--- src/rtl/host_wr_msix_port.sv ---
// rtl/host_wr_msix_port.sv - posted-write FIFO to host memory with MSI-X address/data match detection
module host_wr_msix_port #(
    parameter int ADDR_W     = 64,
    parameter int DATA_W     = 32,
    parameter int NUM_VEC    = 4,
    parameter int FIFO_DEPTH = 8,
    parameter int CNT_W      = 16
) (
    input  logic                        clk,
    input  logic                        rst_n,
    input  logic                        wr_valid,
    output logic                        wr_ready,
    input  logic [ADDR_W-1:0]           wr_addr,
    input  logic [DATA_W-1:0]           wr_data,
    input  logic [DATA_W/8-1:0]         wr_be,
    output logic                        mem_valid,
    input  logic                        mem_ready,
    output logic [ADDR_W-1:0]           mem_addr,
    output logic [DATA_W-1:0]           mem_data,
    output logic [DATA_W/8-1:0]         mem_be,
    input  logic [NUM_VEC-1:0]          vec_en,
    input  logic [NUM_VEC*ADDR_W-1:0]   vec_addr,
    input  logic [NUM_VEC*DATA_W-1:0]   vec_data,
    input  logic [NUM_VEC-1:0]          intr_clr,
    output logic [NUM_VEC-1:0]          intr_pend,
    output logic                        intr_any,
    output logic [NUM_VEC*CNT_W-1:0]    hit_cnt
);

    localparam int BE_W  = DATA_W / 8;
    localparam int PTR_W = $clog2(FIFO_DEPTH);
    localparam logic [PTR_W:0] COUNT_FULL = (PTR_W + 1)'(FIFO_DEPTH);

    logic [ADDR_W-1:0] addr_mem [FIFO_DEPTH];
    logic [DATA_W-1:0] data_mem [FIFO_DEPTH];
    logic [BE_W-1:0]   be_mem   [FIFO_DEPTH];

    logic [PTR_W-1:0]  wr_ptr;
    logic [PTR_W-1:0]  rd_ptr;
    logic [PTR_W:0]    count;
    logic              full;
    logic              empty;
    logic              push;
    logic              pop;
    logic [NUM_VEC-1:0] hit;
    logic [CNT_W-1:0]  cnt_q [NUM_VEC];

    // Flags come from the registered count only, so a pop while full does not reopen wr_ready this cycle.
    assign full      = (count == COUNT_FULL);
    assign empty     = (count == '0);
    assign wr_ready  = ~full;
    assign mem_valid = ~empty;
    assign push      = wr_valid & ~full;
    assign pop       = ~empty & mem_ready;

    assign mem_addr = empty ? '0 : addr_mem[rd_ptr];
    assign mem_data = empty ? '0 : data_mem[rd_ptr];
    assign mem_be   = empty ? '0 : be_mem[rd_ptr];

    always_ff @(posedge clk) begin
        if (push) begin
            addr_mem[wr_ptr] <= wr_addr;
            data_mem[wr_ptr] <= wr_data;
            be_mem[wr_ptr]   <= wr_be;
        end
    end

    always_ff @(posedge clk or negedge rst_n) begin
        if (!rst_n) begin
            wr_ptr <= '0;
            rd_ptr <= '0;
            count  <= '0;
        end else begin
            if (push) begin
                wr_ptr <= wr_ptr + PTR_W'(1);
            end
            if (pop) begin
                rd_ptr <= rd_ptr + PTR_W'(1);
            end
            case ({push, pop})
                2'b10:   count <= count + (PTR_W + 1)'(1);
                2'b01:   count <= count - (PTR_W + 1)'(1);
                default: count <= count;
            endcase
        end
    end

    // Match is taken on the retiring head, so the interrupt never overtakes its own write.
    for (genvar i = 0; i < NUM_VEC; i++) begin : g_vec
        assign hit[i] = pop & vec_en[i] & (&mem_be)
                      & (mem_addr == vec_addr[i*ADDR_W +: ADDR_W])
                      & (mem_data == vec_data[i*DATA_W +: DATA_W]);

        always_ff @(posedge clk or negedge rst_n) begin
            if (!rst_n) begin
                cnt_q[i] <= '0;
            end else if (hit[i] && (cnt_q[i] != {CNT_W{1'b1}})) begin
                cnt_q[i] <= cnt_q[i] + CNT_W'(1);
            end
        end

        assign hit_cnt[i*CNT_W +: CNT_W] = cnt_q[i];
    end

    // A hit in the same cycle as a clear keeps the flag set.
    always_ff @(posedge clk or negedge rst_n) begin
        if (!rst_n) begin
            intr_pend <= '0;
        end else begin
            intr_pend <= (intr_pend & ~intr_clr) | hit;
        end
    end

    assign intr_any = |intr_pend;

endmodule

--- config.mk ---
export PLATFORM = asap7
export DESIGN_NAME = host_wr_msix_port
export DESIGN_NICKNAME = d
export VERILOG_FILES = /design/src/rtl/host_wr_msix_port.sv
export SDC_FILE = /design/constraint.sdc
export NUM_CORES = 1
export LEC_CHECK = 0
export ABC_AREA = 1
export BUFFER_PORTS_ARGS = -buffer_cell BUFx2_ASAP7_75t_R
export CELL_PAD_IN_SITES_DETAIL_PLACEMENT = 1
export CELL_PAD_IN_SITES_GLOBAL_PLACEMENT = 1
export CORE_MARGIN = 1
export CORE_UTILIZATION = 30
export CORNER = TC
export CTS_CLUSTER_SIZE = 20
export DETAILED_ROUTE_END_ITERATION = 10
export PLACE_DENSITY_LB_ADDON = 0.05
export REMOVE_ABC_BUFFERS = 1
export SLEW_MARGIN = 20
export SYNTH_ARGS = -nofsm -noshare
export SYNTH_HDL_FRONTEND = slang
export SYNTH_SLANG_ARGS = --single-unit
export TNS_END_PERCENT = 1
--- constraint.sdc ---
# times in ps, capacitances in fF
create_clock -name clk -period 480 [get_ports clk]
set_clock_uncertainty 15 [all_clocks]
set_input_delay 24 -clock clk [delete_from_list [all_inputs] [get_ports clk]]
set_output_delay 24 -clock clk [all_outputs]
set_load 5 [all_outputs]
--- asap7_excerpts/config.mk ---
# Excerpt of asap7/config.mk
# A value set with ?= is a default, which the design's own settings replace.
export DONT_USE_CELLS          = *x1p*_ASAP7* *xp*_ASAP7*
export DONT_USE_CELLS          += SDF* ICG*
export IO_PLACER_H             ?= M4
export IO_PLACER_V             ?= M5
export MIN_ROUTING_LAYER       ?= M2
export MIN_CLK_ROUTING_LAYER   ?= M4
export MAX_ROUTING_LAYER       ?= M7
--- asap7_excerpts/tech.lef ---
# Excerpt of asap7/lef/asap7_tech_1x_201209.lef
LAYER M1
  TYPE ROUTING ;
  DIRECTION VERTICAL ;
  PITCH 0.036 ;
  WIDTH 0.018 ;
END M1
LAYER M2
  TYPE ROUTING ;
  DIRECTION HORIZONTAL ;
  WIDTH 0.018 ;
  PITCH 0.045 0.036 ;
END M2
LAYER M3
  TYPE ROUTING ;
  DIRECTION VERTICAL ;
  PITCH 0.036 ;
  WIDTH 0.018 ;
END M3
LAYER M4
  TYPE ROUTING ;
  DIRECTION HORIZONTAL ;
  PITCH 0.048 ;
  WIDTH 0.024 ;
END M4
LAYER M5
  TYPE ROUTING ;
  DIRECTION VERTICAL ;
  PITCH 0.048 ;
  WIDTH 0.024 ;
END M5
LAYER M6
  TYPE ROUTING ;
  DIRECTION HORIZONTAL ;
  PITCH 0.064 ;
  WIDTH 0.032 ;
END M6
LAYER M7
  TYPE ROUTING ;
  DIRECTION VERTICAL ;
  PITCH 0.064 ;
  WIDTH 0.032 ;
  TYPE ROUTING ;
  DIRECTION VERTICAL ;
END M7
# Excerpt of asap7/lef/asap7sc7p5t_28_R_1x_220121a.lef
SITE asap7sc7p5t
  CLASS CORE ;
  SIZE 0.054 BY 0.270 ;
END asap7sc7p5t
--- asap7_excerpts/setRC.tcl ---
# Excerpt of asap7/setRC.tcl
# kohm/um and fF/um, for estimates until the routed wires are extracted.
set_layer_rc -layer M2 -resistance 4.62311E-02 -capacitance 1.84542E-01
set_layer_rc -layer M3 -resistance 3.63251E-02 -capacitance 1.53955E-01
set_layer_rc -layer M4 -resistance 2.03083E-02 -capacitance 1.89434E-01
set_layer_rc -layer M5 -resistance 1.93005E-02 -capacitance 1.71593E-01
set_layer_rc -layer M6 -resistance 1.18619E-02 -capacitance 1.76146E-01
set_layer_rc -layer M7 -resistance 1.25311E-02 -capacitance 1.47030E-01
set_wire_rc -signal -resistance 3.23151E-02 -capacitance 1.73323E-01
set_wire_rc -clock -resistance 5.13971E-02 -capacitance 1.44549E-01
--- asap7_excerpts/cells.lib ---
/* Excerpt of the cell library that the flow read, with its values unchanged. It holds, for a
   selection of cell families, the type with the most instances after synthesis of run 1. It also
   covers part of the worst setup path after layout of run 1. Delay tables are given for some arcs
   of that path, cut to the rows and columns near its slews and loads. Units and nominal conditions,
   the same in each file, are given once. Other cells, attributes and tables are omitted. */
/* asap7/lib/NLDM/asap7sc7p5t_AO_RVT_TT_nldm_211120.lib.gz */
library (asap7sc7p5t_AO_RVT_TT_nldm_211120) {
  delay_model : table_lookup;
  capacitive_load_unit (1,ff);
  leakage_power_unit : "1pW";
  time_unit : "1ps";
  voltage_unit : "1V";
  nom_temperature : 25;
  nom_voltage : 0.7;
  operating_conditions (PVT_0P7V_25C) {
    process : 1;
    temperature : 25;
    voltage : 0.7;
  }
  cell (AO21x1_ASAP7_75t_R) {
    area : 0.08748;
    leakage_power () {
      value : 121.333;
    }
    pin (Y) {
      direction : output;
      function : "(A1 * A2) + (B)";
    }
    pin (A1) {
      direction : input;
      capacitance : 0.556025;
    }
    pin (A2) {
      direction : input;
      capacitance : 0.57002;
    }
    pin (B) {
      direction : input;
      capacitance : 0.570737;
    }
  }
}
/* asap7/lib/NLDM/asap7sc7p5t_INVBUF_RVT_TT_nldm_220122.lib.gz */
library (asap7sc7p5t_INVBUF_RVT_TT_nldm_211120) {
  lu_table_template (delay_template_7x7_x1) {
    variable_1 : input_net_transition;
    variable_2 : total_output_net_capacitance;
  }
  cell (BUFx12f_ASAP7_75t_R) {
    area : 0.26244;
    pin (Y) {
      direction : output;
      function : "A";
      timing () {
        related_pin : "A";
        timing_sense : positive_unate;
        timing_type : combinational;
        cell_fall (delay_template_7x7_x1) {
          index_1 ("40, 80");
          index_2 ("11.52, 23.04");
          values ( \
            "30.0249, 34.0631", \
            "38.3931, 42.6129" \
          );
        }
      }
    }
    pin (A) {
      direction : input;
      capacitance : 2.34288;
    }
  }
  cell (BUFx6f_ASAP7_75t_R) {
    area : 0.1458;
    pin (Y) {
      direction : output;
      function : "A";
      timing () {
        related_pin : "A";
        timing_sense : positive_unate;
        timing_type : combinational;
        cell_rise (delay_template_7x7_x1) {
          index_1 ("10, 20, 40, 80");
          index_2 ("5.76, 11.52, 23.04, 46.08");
          values ( \
            "18.8364, 23.095, 31.0416, 46.5694", \
            "22.1322, 26.3731, 34.3126, 49.7557", \
            "27.1907, 31.4782, 39.4574, 54.9336", \
            "34.1041, 38.4662, 46.4557, 61.9693" \
          );
        }
      }
    }
    pin (A) {
      direction : input;
      capacitance : 1.20287;
    }
  }
  cell (INVx1_ASAP7_75t_R) {
    area : 0.04374;
    leakage_power () {
      value : 51.1588;
    }
    pin (Y) {
      direction : output;
      function : "!A";
      timing () {
        related_pin : "A";
        timing_sense : negative_unate;
        timing_type : combinational;
        cell_fall (delay_template_7x7_x1) {
          index_1 ("20, 40, 80");
          index_2 ("1.44, 2.88, 5.76");
          values ( \
            "13.3743, 18.4017, 27.697", \
            "17.8226, 24.5832, 35.049", \
            "23.7179, 33.1966, 47.1425" \
          );
        }
      }
    }
    pin (A) {
      direction : input;
      capacitance : 0.619928;
    }
  }
}
/* asap7/lib/NLDM/asap7sc7p5t_OA_RVT_TT_nldm_211120.lib.gz */
library (asap7sc7p5t_OA_RVT_TT_nldm_211120) {
  lu_table_template (delay_template_7x7_x1) {
    variable_1 : input_net_transition;
    variable_2 : total_output_net_capacitance;
  }
  cell (OAI21x1_ASAP7_75t_R) {
    area : 0.11664;
    pin (Y) {
      direction : output;
      function : "(!A1 * !A2) + (!B)";
      timing () {
        related_pin : "A2";
        timing_sense : negative_unate;
        timing_type : combinational;
        cell_fall (delay_template_7x7_x1) {
          index_1 ("5, 10, 20");
          index_2 ("2.88, 5.76");
          values ( \
            "14.1564, 22.3488", \
            "15.4091, 23.6117", \
            "17.8524, 26.0543" \
          );
        }
      }
    }
    pin (A1) {
      direction : input;
      capacitance : 1.1124;
    }
    pin (A2) {
      direction : input;
      capacitance : 0.952497;
    }
    pin (B) {
      direction : input;
      capacitance : 1.25069;
    }
  }
}
/* asap7/lib/NLDM/asap7sc7p5t_SEQ_RVT_TT_nldm_220123.lib */
library (asap7sc7p5t_SEQ_RVT_TT_nldm_220123) {
  lu_table_template (delay_template_7x7) {
    variable_1 : input_net_transition;
    variable_2 : total_output_net_capacitance;
  }
  cell (DFFASRHQNx1_ASAP7_75t_R) {
    area : 0.37908;
    pin (QN) {
      direction : output;
      function : "IQN";
      timing () {
        related_pin : "CLK";
        timing_sense : non_unate;
        timing_type : rising_edge;
        cell_rise (delay_template_7x7) {
          index_1 ("5, 10, 20");
          index_2 ("1.44, 2.88");
          values ( \
            "56.4726, 65.0016", \
            "58.1956, 66.7304", \
            "61.5683, 70.0939" \
          );
        }
      }
    }
    pin (CLK) {
      direction : input;
      capacitance : 0.462899;
    }
    pin (D) {
      direction : input;
      capacitance : 0.561679;
    }
    pin (RESETN) {
      direction : input;
      capacitance : 0.73979;
    }
    pin (SETN) {
      direction : input;
      capacitance : 1.07945;
    }
    ff (IQN,IQNN) {
      clear : "!SETN";
      clocked_on : "CLK";
      next_state : "!D";
      preset : "!RESETN";
    }
  }
  cell (DFFHQNx1_ASAP7_75t_R) {
    area : 0.2916;
    leakage_power () {
      value : 229.737;
    }
    pin (QN) {
      direction : output;
      function : "IQN";
    }
    pin (CLK) {
      direction : input;
      capacitance : 0.474736;
    }
    pin (D) {
      direction : input;
      capacitance : 0.558822;
    }
    ff (IQN,IQNN) {
      clocked_on : "CLK";
      next_state : "!D";
    }
  }
}
/* asap7/lib/NLDM/asap7sc7p5t_SIMPLE_RVT_TT_nldm_211120.lib.gz */
library (asap7sc7p5t_SIMPLE_RVT_TT_nldm_211120) {
  lu_table_template (delay_template_7x7_x1) {
    variable_1 : input_net_transition;
    variable_2 : total_output_net_capacitance;
  }
  cell (NAND2x1_ASAP7_75t_R) {
    area : 0.08748;
    leakage_power () {
      value : 91.2355;
    }
    pin (Y) {
      direction : output;
      function : "(!A) + (!B)";
    }
    pin (A) {
      direction : input;
      capacitance : 0.990183;
    }
    pin (B) {
      direction : input;
      capacitance : 0.990331;
    }
  }
  cell (NAND3x2_ASAP7_75t_R) {
    area : 0.2916;
    pin (Y) {
      direction : output;
      function : "(!A) + (!B) + (!C)";
      timing () {
        related_pin : "C";
        timing_sense : negative_unate;
        timing_type : combinational;
        cell_rise (delay_template_7x7_x1) {
          index_1 ("20, 40, 80");
          index_2 ("1.44, 2.88");
          values ( \
            "19.8865, 22.8768", \
            "26.763, 30.3928", \
            "37.1253, 41.7098" \
          );
        }
      }
    }
    pin (A) {
      direction : input;
      capacitance : 2.64384;
    }
    pin (B) {
      direction : input;
      capacitance : 2.58437;
    }
    pin (C) {
      direction : input;
      capacitance : 2.38467;
    }
  }
  cell (NOR2x1_ASAP7_75t_R) {
    area : 0.08748;
    leakage_power () {
      value : 82.0628;
    }
    pin (Y) {
      direction : output;
      function : "(!A * !B)";
    }
    pin (A) {
      direction : input;
      capacitance : 1.00136;
    }
    pin (B) {
      direction : input;
      capacitance : 1.01718;
    }
  }
  cell (NOR2x2_ASAP7_75t_R) {
    area : 0.1458;
    pin (Y) {
      direction : output;
      function : "(!A * !B)";
      timing () {
        related_pin : "B";
        timing_sense : negative_unate;
        timing_type : combinational;
        cell_rise (delay_template_7x7_x1) {
          index_1 ("5, 10, 20");
          index_2 ("2.88, 5.76, 11.52");
          values ( \
            "11.2507, 17.0118, 28.2723", \
            "12.8734, 18.6496, 29.9308", \
            "16.01, 21.7877, 33.1574" \
          );
        }
      }
    }
    pin (A) {
      direction : input;
      capacitance : 1.93079;
    }
    pin (B) {
      direction : input;
      capacitance : 2.05083;
    }
  }
}
### Word level (Yosys, flattened, before mapping)

Memories as Yosys holds them, arrays and structs flattened.
Index checks and enable logic that the tools add are counted.

| word-level totals | value |
|---|---|
| register bits | 78 |
| RAM bits | 800 |
| bits of input ports | 496 |
| output and inout port bits | 171 |
| logic and storage cells | 71 |
| memories | 3 |

| cells by class | value |
|---|---|
| $add $sub $neg | 8 |
| eq/ne operators | 15 |
| mux-type cells | 6 |
| bitwise gates (word level) | 23 |
| reductions and logical operators | 8 |

Memory list:

| memory | depth | width | read ports | clocked after Yosys merged registers in | write ports | line | text |
|---|---|---|---|---|---|---|---|
| addr_mem | 8 | 64 | 1 | 0 | 1 | 34 | `logic [ADDR_W-1:0] addr_mem [FIFO_DEPTH];` |
| data_mem | 8 | 32 | 1 | 0 | 1 | 35 | `logic [DATA_W-1:0] data_mem [FIFO_DEPTH];` |
| be_mem | 8 | 4 | 1 | 0 | 1 | 36 | `logic [BE_W-1:0] be_mem [FIFO_DEPTH];` |

Operators with widths:

| kind | count |
|---|---|
| $eq 64x64->1 | 4 |
| $eq 32x32->1 | 4 |
| $add 16x1->16 const B | 4 |
| $mux 64 | 1 |
| $ne 16x16->1 const B | 4 |
| $mux 32 | 1 |
| $and 1x1->1 | 18 |
| $pmux 4 s2 | 1 |
| $add 3x1->3 const B | 2 |
| $add 4x1->4 const B | 1 |
| $and 4x4->4 | 1 |
| $eq 4x4->1 const B | 1 |
| $logic_and 1x1->1 | 4 |
| $logic_not 4->1 | 1 |
| $mux 4 | 1 |
| $not 4->4 | 1 |
| $or 4x4->4 | 1 |
| $reduce_and 4->1 | 1 |
| $reduce_or 4->1 | 1 |
| $sub 4x1->4 const B | 1 |
| $eq 2x1->1 const B | 1 |
| $eq 2x2->1 const B | 1 |
| $mux 1 | 2 |
| $not 1->1 | 2 |
| $reduce_bool 2->1 | 1 |

### Longest topological paths before layout

Gate-level depths: netlist of run 1.

| logic depth | value |
|---|---|
| depth after elaboration | 8 |
| gate-level depth with buffers | 22 |
| depth with buffers taken out | 18 |

### Least setup slack after synthesis of run 1

No wires, ideal clock.

| path | value |
|---|---|
| path type | reg-to-reg |
| start point | register count[1] |
| end point | register cnt_q (netlist bit hit_cnt[24]) |
| setup time | 24.1 ps |
| arrival time | 490.4 ps |
| data required time | 440.9 ps |
| slack | -49.5 ps |
| stages on the path, launching flop included | 19 |
| buffers on the path | 4 |
| period minus slack after synthesis | 529.5 ps |
| cells stage by stage | DFFASRHQNx1 -> AND3x1 -> NAND2x1 -> BUFx3 -> BUFx3 -> OAI21x1 -> BUFx3 -> NOR2x1 -> INVx1 -> OAI21x1 -> NOR2x1 -> NAND2x1 -> NOR2x1 -> NAND2x1 -> NOR3x1 -> NAND2x1 -> BUFx6f -> OAI21x1 -> NAND2x2 |

| between the ends | value |
|---|---|
| elaborated cells between the ends (all ways) | 14 |
| classes of those cells | eq/ne (2); mux (3); bitwise (6); reduce/logical (3) |

RTL lines:

| element | line | text |
|---|---|---|
| start: declaration | 40 | `logic [PTR_W:0] count;` |
| start signal: assignment | 81 | `2'b10: count <= count + (PTR_W + 1)'(1);` |
| start signal: assignment | 82 | `2'b01: count <= count - (PTR_W + 1)'(1);` |
| start signal: assignment | 83 | `default: count <= count;` |
| $logic_not 4->1 | 50 | `assign empty = (count == '0);` |
| $mux 32 | 57 | `assign mem_data = empty ? '0 : data_mem[rd_ptr];` |
| via mem_data[23] | 19 | `output logic [DATA_W-1:0] mem_data,` |
| $eq 32x32->1 | 92 | `& (mem_data == vec_data[i*DATA_W +: DATA_W]);` |
| $and 1x1->1 | 92 |  |
| $logic_and 1x1->1 | 97 | `end else if (hit[i] && (cnt_q[i] != {CNT_W{1'b1}})) begin` |
| end signal: indexed assignment | 98 | `cnt_q[i] <= cnt_q[i] + CNT_W'(1);` |
| end: declaration | 46 | `logic [CNT_W-1:0] cnt_q [NUM_VEC];` |

The timed path passes the listed nets, and every way through them passes these cells.
A chain may end at the register's enable or synchronous reset.

### Worst setup path in the final report of run 1

| path | value |
|---|---|
| start point | register rd_ptr[0] |
| end point | register cnt_q (netlist bit hit_cnt[29]) |

| between the ends | value |
|---|---|
| cells in the longest elaborated chain, start to end | 7 |
| elaborated cells between the ends (all ways) | 13 |
| classes of those cells | eq/ne (2); mux (3); bitwise (3); reduce/logical (2); memory (3) |

RTL lines:

| element | line | text |
|---|---|---|
| start: declaration | 39 | `logic [PTR_W-1:0] rd_ptr;` |
| start signal: assignment | 78 | `rd_ptr <= rd_ptr + PTR_W'(1);` |
| branches (longest 5 deep; another with $mem_v2 8x64) | n/a |  |
| $and 1x1->1 (*) | 92 |  |
| $logic_and 1x1->1 (*) | 97 |  |

Every way passes the cells marked *.

### The excerpt's cells in the synthesized netlist of run 1

Instances and area:

| cell type | count | total area (um^2) |
|---|---|---|
| NOR2x1 | 2,237 | 195.693 |
| NAND2x1 | 1,174 | 102.702 |
| INVx1 | 909 | 39.760 |
| AO21x1 | 866 | 75.758 |
| DFFHQNx1 | 800 | 233.280 |
| OAI21x1 | 743 | 86.664 |
| DFFASRHQNx1 | 78 | 29.568 |
| NOR2x2 | 77 | 11.227 |
| BUFx6f | 23 | 3.353 |
| NAND3x2 | 11 | 3.208 |
| BUFx12f | 7 | 1.837 |
| other types (30) | 1,683 | 204.689 |
| total | 8,608 | 987.737 |

### Slew, load and delay along the final worst setup path of run 1

Loads are pin plus wire capacitance. Wire resistance can move a delay away from a plain table lookup.

| launch | value |
|---|---|
| path type | reg-to-reg |
| launch clock arrival | 105.5 ps |

Arc by arc:

| cell type | arc | transitions | input wire delay (ps) | input transition (ps) | load capacitance (fF) | arc delay (ps) |
|---|---|---|---|---|---|---|
| DFFASRHQNx1 | CLK->QN | rise->rise | 0.0 | 19.8 | 2.02 | 64.9 |
| BUFx6f | A->Y | rise->rise | 0.1 | 32.0 | 14.48 | 28.9 |
| INVx11 | A->Y | rise->fall | 5.7 | 32.9 | 6.36 | 11.0 |
| NOR2x2 | B->Y | fall->rise | 0.6 | 12.4 | 5.59 | 18.9 |
| BUFx12f | A->Y | rise->rise | 0.4 | 33.6 | 27.55 | 23.5 |
| BUFx12f | A->Y | rise->rise | 22.7 | 78.0 | 10.57 | 32.3 |
| NAND2x2 | B->Y | rise->fall | 4.4 | 21.4 | 1.06 | 9.8 |
| NAND2x1 | A->Y | fall->rise | 0.1 | 10.7 | 1.01 | 13.6 |
| OAI21x1 | A2->Y | rise->fall | 0.1 | 15.8 | 5.42 | 23.3 |
| BUFx3 | A->Y | fall->fall | 1.6 | 44.4 | 2.18 | 30.3 |
| NOR2x2 | B->Y | fall->rise | 0.2 | 11.0 | 3.32 | 13.9 |
| INVx1 | A->Y | rise->fall | 0.3 | 24.0 | 4.28 | 24.0 |
| OAI21x1 | A2->Y | fall->rise | 0.3 | 34.5 | 5.75 | 36.6 |
| NOR2x1 | A->Y | rise->fall | 3.5 | 61.8 | 1.17 | 24.3 |
| NAND2x1 | A->Y | fall->rise | 0.1 | 24.2 | 1.29 | 19.4 |
| NOR2x1 | B->Y | rise->fall | 0.1 | 24.1 | 1.02 | 13.8 |
| NAND2x1 | A->Y | fall->rise | 0.1 | 17.4 | 1.71 | 18.8 |
| NOR2x1 | A->Y | rise->fall | 0.3 | 22.9 | 1.06 | 15.7 |
| NAND2x1 | A->Y | fall->rise | 0.1 | 15.4 | 2.91 | 22.7 |
| NOR2x2 | B->Y | rise->fall | 0.8 | 33.5 | 9.51 | 28.0 |
| BUFx12f | A->Y | fall->fall | 6.0 | 47.6 | 20.43 | 33.5 |
| NAND3x2 | C->Y | fall->rise | 1.1 | 21.3 | 2.18 | 21.9 |
| NAND2x2 | B->Y | rise->fall | 0.2 | 23.9 | 0.78 | 9.5 |

| end of the path | value |
|---|---|
| arrival time | 692.9 ps |
| data required time | 562.3 ps |
| slack | -130.6 ps |

==> flow_metrics.env, run 1 <==
export IMPL_cp_num_buf_inv=7
export IMPL_worstPathCellList="BUFx6f > INVx11 > NOR2x2 > BUFx12f > BUFx12f > NAND2x2 > NAND2x1 > OAI21x1 > BUFx3 > NOR2x2 > INVx1 > OAI21x1 > NOR2x1 > NAND2x1 > NOR2x1 > NAND2x1 > NOR2x1 > NAND2x1 > NOR2x2 > BUFx12f > NAND3x2 > NAND2x2"
export IMPL_register_area_um2=263
export IMPL_dr_pass1_iters=5
export IMPL_overflow=0
export IMPL_diodes=0
export IMPL_crit_path_max_fanout=14
export IMPL_cts_root_buffer="BUFx16f"
export IMPL_crit_top_cell="NAND2x1"
export IMPL_start_util=0.301
export IMPL_wl_per_cell_um=3.84
export IMPL_maxCapViolations=0
export IMPL_grt_pass1_vias=78600
export IMPL_yosys_warnings=1
export IMPL_r2r_start="rd_ptr[0]"
export IMPL_io_pins=667
export IMPL_grtUsageTotal=0.151
export IMPL_cp_slowest_stage_delay_ps=65
export IMPL_globalplace_congestion=0.657
export IMPL_final_util=0.392
export IMPL_core_area_um2=3280
export IMPL_fillerInstances=21300
export IMPL_vias=89500
export IMPL_die_w_um=59.4
export IMPL_drt_total_wl_um=46200
export IMPL_final_nets=11800
export IMPL_cts_tree="done"
export IMPL_critical_path_top_delay_family="simple AND/OR/NAND/NOR gates"
export IMPL_setup_violations=166
export IMPL_min_from="wr_addr[28]"
export IMPL_startpoint="rd_ptr[0]"
export IMPL_report_final_slew_viol_count=0
export IMPL_path_class="reg2reg"
export IMPL_final_cell_mix="NOR2x1 (2203), BUFx2 (1422), NAND2x1 (1153), BUFx3 (1152), INVx1 (895)"
export IMPL_violations="setup timing"
export IMPL_period_minus_slack_ps=611
export IMPL_post_dp_hpwl_um=38600
export IMPL_rsz0062_at_grt="yes"
export IMPL_synth_seq_cells=878
export IMPL_worstPathArrival_ps=693
export IMPL_drtIter0Drc=1182
export IMPL_grt_max_degree=64
export IMPL_grt_pass1_wl_um=60600
export IMPL_die_h_um=59.4
export IMPL_slew_limit_headroom=0.385
export IMPL_die_area_um2=3530
export IMPL_min_period_over_period=1.27
export IMPL_cts_max_level=2
export IMPL_layout_commonest_cell="NOR2x1"
export IMPL_drive_above_1_share=0.327
export IMPL_synthCells=8608
export IMPL_place_inst=11000
export IMPL_synthArstFlopShare=0.0888
export IMPL_critPathLaunchType="register"
export IMPL_status="complete, but fails checks"
export IMPL_insertion_delay_ps=112
export IMPL_fin_ws_ps=-131
export IMPL_synthDistinctLibCells=41
export IMPL_synthFlopType="DFFHQNx1"
export IMPL_cp_required_ps=562
export IMPL_slowest_stage="DFFASRHQNx1"
export IMPL_clk_path_buf_depth=3
export IMPL_hold_viol_final=0
export IMPL_clkTransAtPathRegs_ps=20
export IMPL_rows=212
export IMPL_synth_avg_cell_area_um2=0.115
export IMPL_viasPerCell=7.43
export IMPL_drc=0
export IMPL_syn_to_final_growth_pct=30.3
export IMPL_layout_cells_non_filler=12000
export IMPL_netlist_area_um2=988
export IMPL_ant_nets=0
export IMPL_tightest_slew_ps=197
export IMPL_cp_end_kind="register"
export IMPL_min_path_type="in2reg"
export IMPL_cts_sinks=878
export IMPL_fmaxAchievable_mhz=1640
export IMPL_cts_buffers=57
export IMPL_io_buffers=666
export IMPL_multiInputGateArea_um2=656
export IMPL_ys_seq_area_frac=0.266
==> Yosys cell counts, types with 2 or more instances <==
library cell / instances / area share
NOR2x1: 2237 / 0.20
NAND2x1: 1174 / 0.10
INVx1: 909 / 0.040
AO21x1: 866 / 0.077
DFFHQNx1: 800 / 0.24
OAI21x1: 743 / 0.088
AOI21x1: 359 / 0.042
NOR3x1: 283 / 0.046
BUFx2: 221 / 0.016
XOR2x2: 149 / 0.024
AND2x2: 140 / 0.012
NAND3x1: 114 / 0.019
BUFx3: 91 / 0.0081
DFFASRHQNx1: 78 / 0.030
NOR2x2: 77 / 0.011
OR2x2: 68 / 0.0060
AND3x1: 40 / 0.0035
BUFx4f: 34 / 0.0040
XNOR2x2: 29 / 0.0047
AOI22x1: 24 / 0.0035
NAND2x2: 24 / 0.0035
BUFx6f: 23 / 0.0034
AOI211x1: 18 / 0.0032
OR3x1: 17 / 0.0015
OA21x2: 14 / 0.0014
OAI22x1: 13 / 0.0019
BUFx5: 11 / 0.0013
NAND3x2: 11 / 0.0032
AND4x1: 7 / 0.00072
BUFx12f: 7 / 0.0019
INVx2: 6 / 0.00035
NOR3x2: 6 / 0.0018
XNOR2x1: 4 / 0.00071
BUFx4: 2 / 0.00021
INVx3: 2 / 0.00015
OR4x1: 2 / 0.00021
==> registers in the layout, indices dropped and copies added (netlist names) <==
name and cells:
intr_pend 4, rd_ptr 3, addr_mem 512, hit_cnt 64
be_mem 32, data_mem 256, count 4, wr_ptr 3
==> worst paths after layout <==
kind                       cells after the start              end  slack [ps]
setup / recovery                              22      hit_cnt[29]        -131
hold / removal                                 7  addr_mem[6][28]          20
setup reg to reg                              22      hit_cnt[29]        -131
hold reg to reg                                1     intr_pend[3]          41
max in group asynchronous                      9       hit_cnt[7]         315
min in group asynchronous                      9       hit_cnt[8]          40
==> cell families after synthesis <==
logic type	count (synthesis)	synth area share
adder cells (fa/ha/maj)	1	0.000207
AO/OA/AOI/OAI	2038	0.217
buffers and inverters	1308	0.0761
AND/OR/NAND/NOR	4200	0.411
XOR/XNOR	182	0.0296
other	1	0.0000443
flip-flops	878	0.266
==> final cells by class <==
type,count,area share
Multi-Input combinational cell,6423,0.510
Tap cell,638,0.0145
Timing Repair Buffer,2994,0.211
Clock buffer,95,0.0240
Tie cell,78,0.00265
Inverter,919,0.0318
Sequential cell,878,0.204
Clock inverter,12,0.00191
==> tightest hold or removal path, stage by stage <==
cell and delay, ps:
BUFx2 15, BUFx2 17, BUFx2 17, BUFx2 17, BUFx2 17, BUFx2 26, AO21x1 25
==> layer usage <==
metal	vias up	wire length, µm	global-route usage
M3	4217	22000	0.307
M2	52000	19200	0.357
M4	684	3500	0.0391
M5	4	1480	0.0305
M7	-	20	0.000575
M1	32500	-	-
M6	2	1	0
==> stage by stage <==
step | setup slack (ps) | instance area [µm²] | setup TNS (ps) | hold slack (ps)
global route | -140 | 1290 | -14579 | 9.95
global placement | -125 | 1170 | -7808 | 21.7
floorplan | -2419 | 956 | -802362 | -12.2
finish | -131 | 1290 | -11862 | 20.0
CTS | -108 | 1270 | -11709 | 0.00673
detailed placement | -129 | 1170 | -7886 | 21.9
==> timing repair <==
| item | in CTS | in global routing |
|---|---|---|
| setup buffers | 31 | 76 |
| pin swaps | 65 | 159 |
| endpoints found under the setup margin | 168 | 168 |
| hold endpoints to repair | 879 | 0 |
| cloned | 2 | 8 |
| resized for setup | 170 | 163 |
| hold buffers | 777 | 0 |
Power of run 1 is not shown: default switching activity piles up to over one toggle a cycle in this logic, so the estimate is an artifact.
==> inputs of run 2 (changes only) <==
Settings changed: SKIP_LAST_GASP from default to 1.
==> run 2 against run 1 <==
  * The run still ends with setup timing unresolved
  * Flip-flop and latch count stayed put
  * Global-route usage about the same
  * First-iteration DRC count is 4.7% lower
  * Utilization decreased by 0.66 points
  * Fmax down 4.3%
  * Largest cell class unchanged
==> flow_metrics.env, run 2 (same netlist as run 1, synthesis figures left out) <==
export IMPL_status="complete, but fails checks"
export IMPL_violations="setup timing"
export IMPL_maxCapViolations=0
export IMPL_grtUsageTotal=0.151
export IMPL_clk_path_buf_depth=3
export IMPL_cts_root_buffer="BUFx16f"
export IMPL_rows=212
export IMPL_ant_nets=0
export IMPL_vias=88600
export IMPL_critPathLaunchType="register"
export IMPL_io_pins=667
export IMPL_cp_required_ps=552
export IMPL_die_area_um2=3530
export IMPL_place_inst=11000
export IMPL_wl_per_cell_um=3.84
export IMPL_setup_violations=168
export IMPL_r2r_setup_slack_ps=-158
export IMPL_layout_cells_non_filler=12000
export IMPL_syn_to_final_growth_pct=28.1
export IMPL_tns_ps=-15207
export IMPL_startpoint="rd_ptr[0]"
export IMPL_diodes=0
export IMPL_grt_pass1_wl_um=60600
export IMPL_tightest_slew_ps=232
export IMPL_grt_max_degree=64
export IMPL_viasPerCell=7.41
export IMPL_fmaxAchievable_mhz=1570
export IMPL_min_period_over_period=1.33
export IMPL_path_class="reg2reg"
export IMPL_io_buffers=666
export IMPL_regMostFlops="addr_mem"
export IMPL_core_area_um2=3280
export IMPL_die_w_um=59.4
export IMPL_drt_total_wl_um=45900
export IMPL_cp_end_kind="register"
export IMPL_fin_ws_ps=-158
export IMPL_dp_slack_ps=-129
export IMPL_post_dp_hpwl_um=38600
export IMPL_crit_end="hit_cnt[22]"
export IMPL_die_h_um=59.4
export IMPL_insertion_delay_ps=113
export IMPL_worstPathArrival_ps=710
export IMPL_start_util=0.301
export IMPL_rsz0062_at_grt="yes"
export IMPL_globalplace_congestion=0.657
export IMPL_r2r_start="rd_ptr[0]"
export IMPL_grt_pass1_vias=78500
export IMPL_dr_pass1_iters=5
export IMPL_drc=0
export IMPL_min_path_type="in2reg"
export IMPL_drive_above_1_share=0.316
export IMPL_hold_viol_final=0
export IMPL_drtIter0Drc=1126
export IMPL_r2r_end="hit_cnt[22]"
export IMPL_rr_worst_depth=19
export IMPL_layout_commonest_cell="NOR2x1"
export IMPL_crit_path_max_fanout=63
export IMPL_cts_tree="done"
export IMPL_report_final_slew_viol_count=0
export IMPL_period_minus_slack_ps=638
export IMPL_clkTransAtPathRegs_ps=19
export IMPL_final_util=0.386
export IMPL_final_cell_mix="NOR2x1 (2230), BUFx2 (1458), NAND2x1 (1168), BUFx3 (1122), INVx1 (905)"
export IMPL_overflow=0
export IMPL_slew_limit_headroom=0.274
export IMPL_largest_reg_flops=512
export IMPL_cts_sinks=878
export IMPL_cts_max_level=2
export IMPL_final_nets=11800
export IMPL_cts_buffers=57
==> run 2: repair_timing <==
action,in CTS,in global routing
endpoints found under the setup margin,168,168
setup buffers,31,1
cloned,2,0
endpoints found under the hold margin,879,0
pin swaps,29,2
gates resized for setup,50,1
hold buffers,777,0
==> run 2: cell type report <==
type / instances / area (µm²)
Timing Repair Buffer: 2912 / 255
Sequential cell: 878 / 263
Clock inverter: 12 / 2.46
Tie cell: 78 / 3.41
Fill cell: 21300 / 2020
Tap cell: 638 / 18.6
Multi-Input combinational cell: 6423 / 652
Inverter: 919 / 40.8
Clock buffer: 95 / 30.9
==> run 2: per-stage QoR <==
step           hold WS [ps]  cell area [µm²]
3_3_place_gp           21.7             1170
2_1_floorplan         -12.2              956
4_1_cts             0.00673             1270
5_1_grt                9.95             1270
3_5_place_dp           21.9             1170
6_report               21.3             1270
==> run 2: critical path, stage by stage, from the launching register on <==
cell         delay, ps
DFFASRHQNx1         66
BUFx6f              30
BUFx12f             27
NAND2x1             53
AOI21x1             24
OAI21x1             33
BUFx3               39
NOR3x1              28
BUFx3               26
NOR2x1              10
AND2x2              23
NAND2x1             18
NOR2x1              16
NAND2x1             11
NOR2x1              15
NAND2x1             15
NOR2x2              27
BUFx3               29
AOI21x1             11
NOR2x1              11
==> run 2: metal layers <==
| metal | up-vias | wire [µm] | track usage |
|---|---|---|---|
| M7 | - | 23 | 0.000575 |
| M3 | 4094 | 21800 | 0.308 |
| M4 | 697 | 3490 | 0.0394 |
| M1 | 32400 | - | - |
| M6 | 6 | 1 | 0 |
| M5 | 10 | 1450 | 0.0292 |
| M2 | 51500 | 19100 | 0.356 |
==> run 2: how the worst min path moves through the flow <==
stage	to	slack, ps	from	cells after the start
CTS	data_mem[2][2]	0.007	wr_data[2]	7
floorplan	count[0]	-12	rst_n	0
detailed placement	intr_pend[1]	22	intr_clr[1]	2
global route	addr_mem[6][28]	10	wr_addr[28]	7
finish	addr_mem[6][54]	21	wr_addr[54]	7
global placement	intr_pend[1]	22	intr_clr[1]	2
Power of run 2 is left out for the same reason.
==> inputs of run 3 (changes only) <==
Settings changed: CELL_PAD_IN_SITES_DETAIL_PLACEMENT 1 to 0, CELL_PAD_IN_SITES_GLOBAL_PLACEMENT 1 to 2.
==> run 3 against run 2 <==
  * The run still ends with setup timing unresolved
  * Clock-buffer cell count fell by 11
  * Flip-flop and latch count unchanged
  * Register-to-register slack improved by 7 ps
  * Final cell count is essentially flat
  * Die area is the same
  * Via count is 0.13% higher
  * Fmax increased by 1.1%
  * Sequential share of layout area fell by 0.12 points
  * First-iteration DRC count grew 0.27%
  * Critical path depth rose by 1
  * Worst hold slack lost 1.0 ps
==> flow_metrics.env, run 3 (same netlist as run 1, synthesis figures left out) <==
export IMPL_fin_ws_ps=-151
export IMPL_layout_commonest_cell="NOR2x1"
export IMPL_critPathLaunchType="register"
export IMPL_r2r_setup_slack_ps=-151
export IMPL_die_h_um=59.4
export IMPL_slew_limit_headroom=0.263
export IMPL_cp_required_ps=547
export IMPL_io_pins=667
export IMPL_post_dp_hpwl_um=38100
export IMPL_min_path_type="in2reg"
export IMPL_cts_tree="done"
export IMPL_final_cell_mix="NOR2x1 (2215), BUFx2 (1438), NAND2x1 (1157), BUFx3 (1094), INVx1 (904)"
export IMPL_wl_per_cell_um=3.84
export IMPL_report_final_slew_viol_count=0
export IMPL_crit_path_max_fanout=11
export IMPL_final_nets=11800
export IMPL_setup_violations=168
export IMPL_startpoint="rd_ptr[0]"
export IMPL_viasPerCell=7.43
export IMPL_worstPathArrival_ps=698
export IMPL_ant_nets=0
export IMPL_grt_pass1_wl_um=59700
export IMPL_largest_reg_flops=512
export IMPL_dr_pass1_iters=4
export IMPL_io_buffers=666
export IMPL_hold_viol_final=0
export IMPL_tightest_slew_ps=236
export IMPL_clkTransAtPathRegs_ps=21
export IMPL_clk_path_buf_depth=3
export IMPL_crit_end="hit_cnt[38]"
export IMPL_drt_total_wl_um=45800
export IMPL_overflow=0
export IMPL_insertion_delay_ps=113
export IMPL_cts_max_level=2
export IMPL_hold_ws_ps=20.3
export IMPL_hold_depth=7
export IMPL_cts_root_buffer="BUFx16f"
export IMPL_regMostFlops="addr_mem"
export IMPL_die_w_um=59.4
export IMPL_vias=88800
export IMPL_core_area_um2=3280
export IMPL_cts_sinks=878
export IMPL_cp_end_kind="register"
export IMPL_grt_max_degree=45
export IMPL_violations="setup timing"
export IMPL_start_util=0.301
export IMPL_syn_to_final_growth_pct=28.9
export IMPL_maxCapViolations=0
export IMPL_grtUsageTotal=0.150
export IMPL_globalplace_congestion=0.653
export IMPL_fmaxAchievable_mhz=1590
export IMPL_drc=0
export IMPL_drtIter0Drc=1129
export IMPL_drive_above_1_share=0.318
export IMPL_r2r_end="hit_cnt[38]"
export IMPL_die_area_um2=3530
export IMPL_diodes=0
export IMPL_rr_worst_depth=20
export IMPL_period_minus_slack_ps=631
export IMPL_min_period_over_period=1.31
export IMPL_status="complete, but fails checks"
export IMPL_path_class="reg2reg"
export IMPL_rsz0062_at_grt="yes"
export IMPL_grt_pass1_vias=74600
export IMPL_r2r_start="rd_ptr[0]"
export IMPL_cts_buffers=56
export IMPL_fillerInstances=17700
export IMPL_rows=212
run 3: through the flow:
step / worst slack, ps / instances / TNS, ps / util / area, µm²
after floorplan: -2419 / 8296 / -802362 / - / 956
after global placement: -146 / 10900 / -8920 / 0.353 / 1160
after detailed placement: -147 / 10900 / -9043 / 0.353 / 1160
after CTS: -119 / 11900 / -14143 / 0.387 / 1270
after global routing: -151 / 11900 / -16719 / 0.388 / 1270
final: -151 / 11900 / -14466 / 0.388 / 1270
run 3: how the worst min path moves through the flow:
stage	endpoint	start
floorplan	count[0]	rst_n
global placement	intr_pend[1]	intr_clr[1]
detailed placement	intr_pend[1]	intr_clr[1]
CTS	addr_mem[6][46]	wr_addr[46]
global route	addr_mem[0][63]	wr_addr[63]
finish	addr_mem[0][35]	wr_addr[35]
run 3: final cells by class:
cell class / count / area (µm²) / area share
multi-input combinational: 6422 / 654 / 0.514
inverter: 919 / 40.8 / 0.0320
clock buffer: 84 / 28.9 / 0.0227
clock inverter: 17 / 2.78 / 0.00219
sequential: 878 / 263 / 0.207
tap: 638 / 18.6 / 0.0146
timing repair buffer: 2908 / 261 / 0.205
tie: 78 / 3.41 / 0.00268
run 3: per-layer routing:
| metal | global-route usage | wire length [µm] | share of wire |
|---|---|---|---|
| M7 | 0.000590 | 21 | 0.00046 |
| M6 | 0 | 0 | 0 |
| M5 | 0.0228 | 1100 | 0.024 |
| M4 | 0.0384 | 3560 | 0.078 |
| M3 | 0.303 | 21700 | 0.47 |
| M2 | 0.365 | 19500 | 0.42 |
run 3: what timing repair did:
action,4_1_cts,5_1_grt
gates cloned,11,0
endpoints found under the setup margin,168,168
gates resized for setup,171,7
hold endpoints to repair,858,0
pin swaps,143,15
hold buffers,763,0
setup buffers,114,14
run 3: critical path, cell delays in order (launching register included):
cell and delay, ps:
DFFASRHQNx1 69, BUFx6f 31, BUFx3 22, BUFx6f 19
BUFx6f 30, BUFx4f 31, OR2x2 25, AOI21x1 18
NOR3x1 41, BUFx3 38, NOR3x1 23, NOR2x1 21
BUFx3 22, NAND2x1 15, NOR2x1 17, NAND2x1 18
NOR3x1 21, NAND2x1 22, NOR2x2 27, AND2x2 32
NOR2x1 11
Power of run 3 is left out for the same reason.
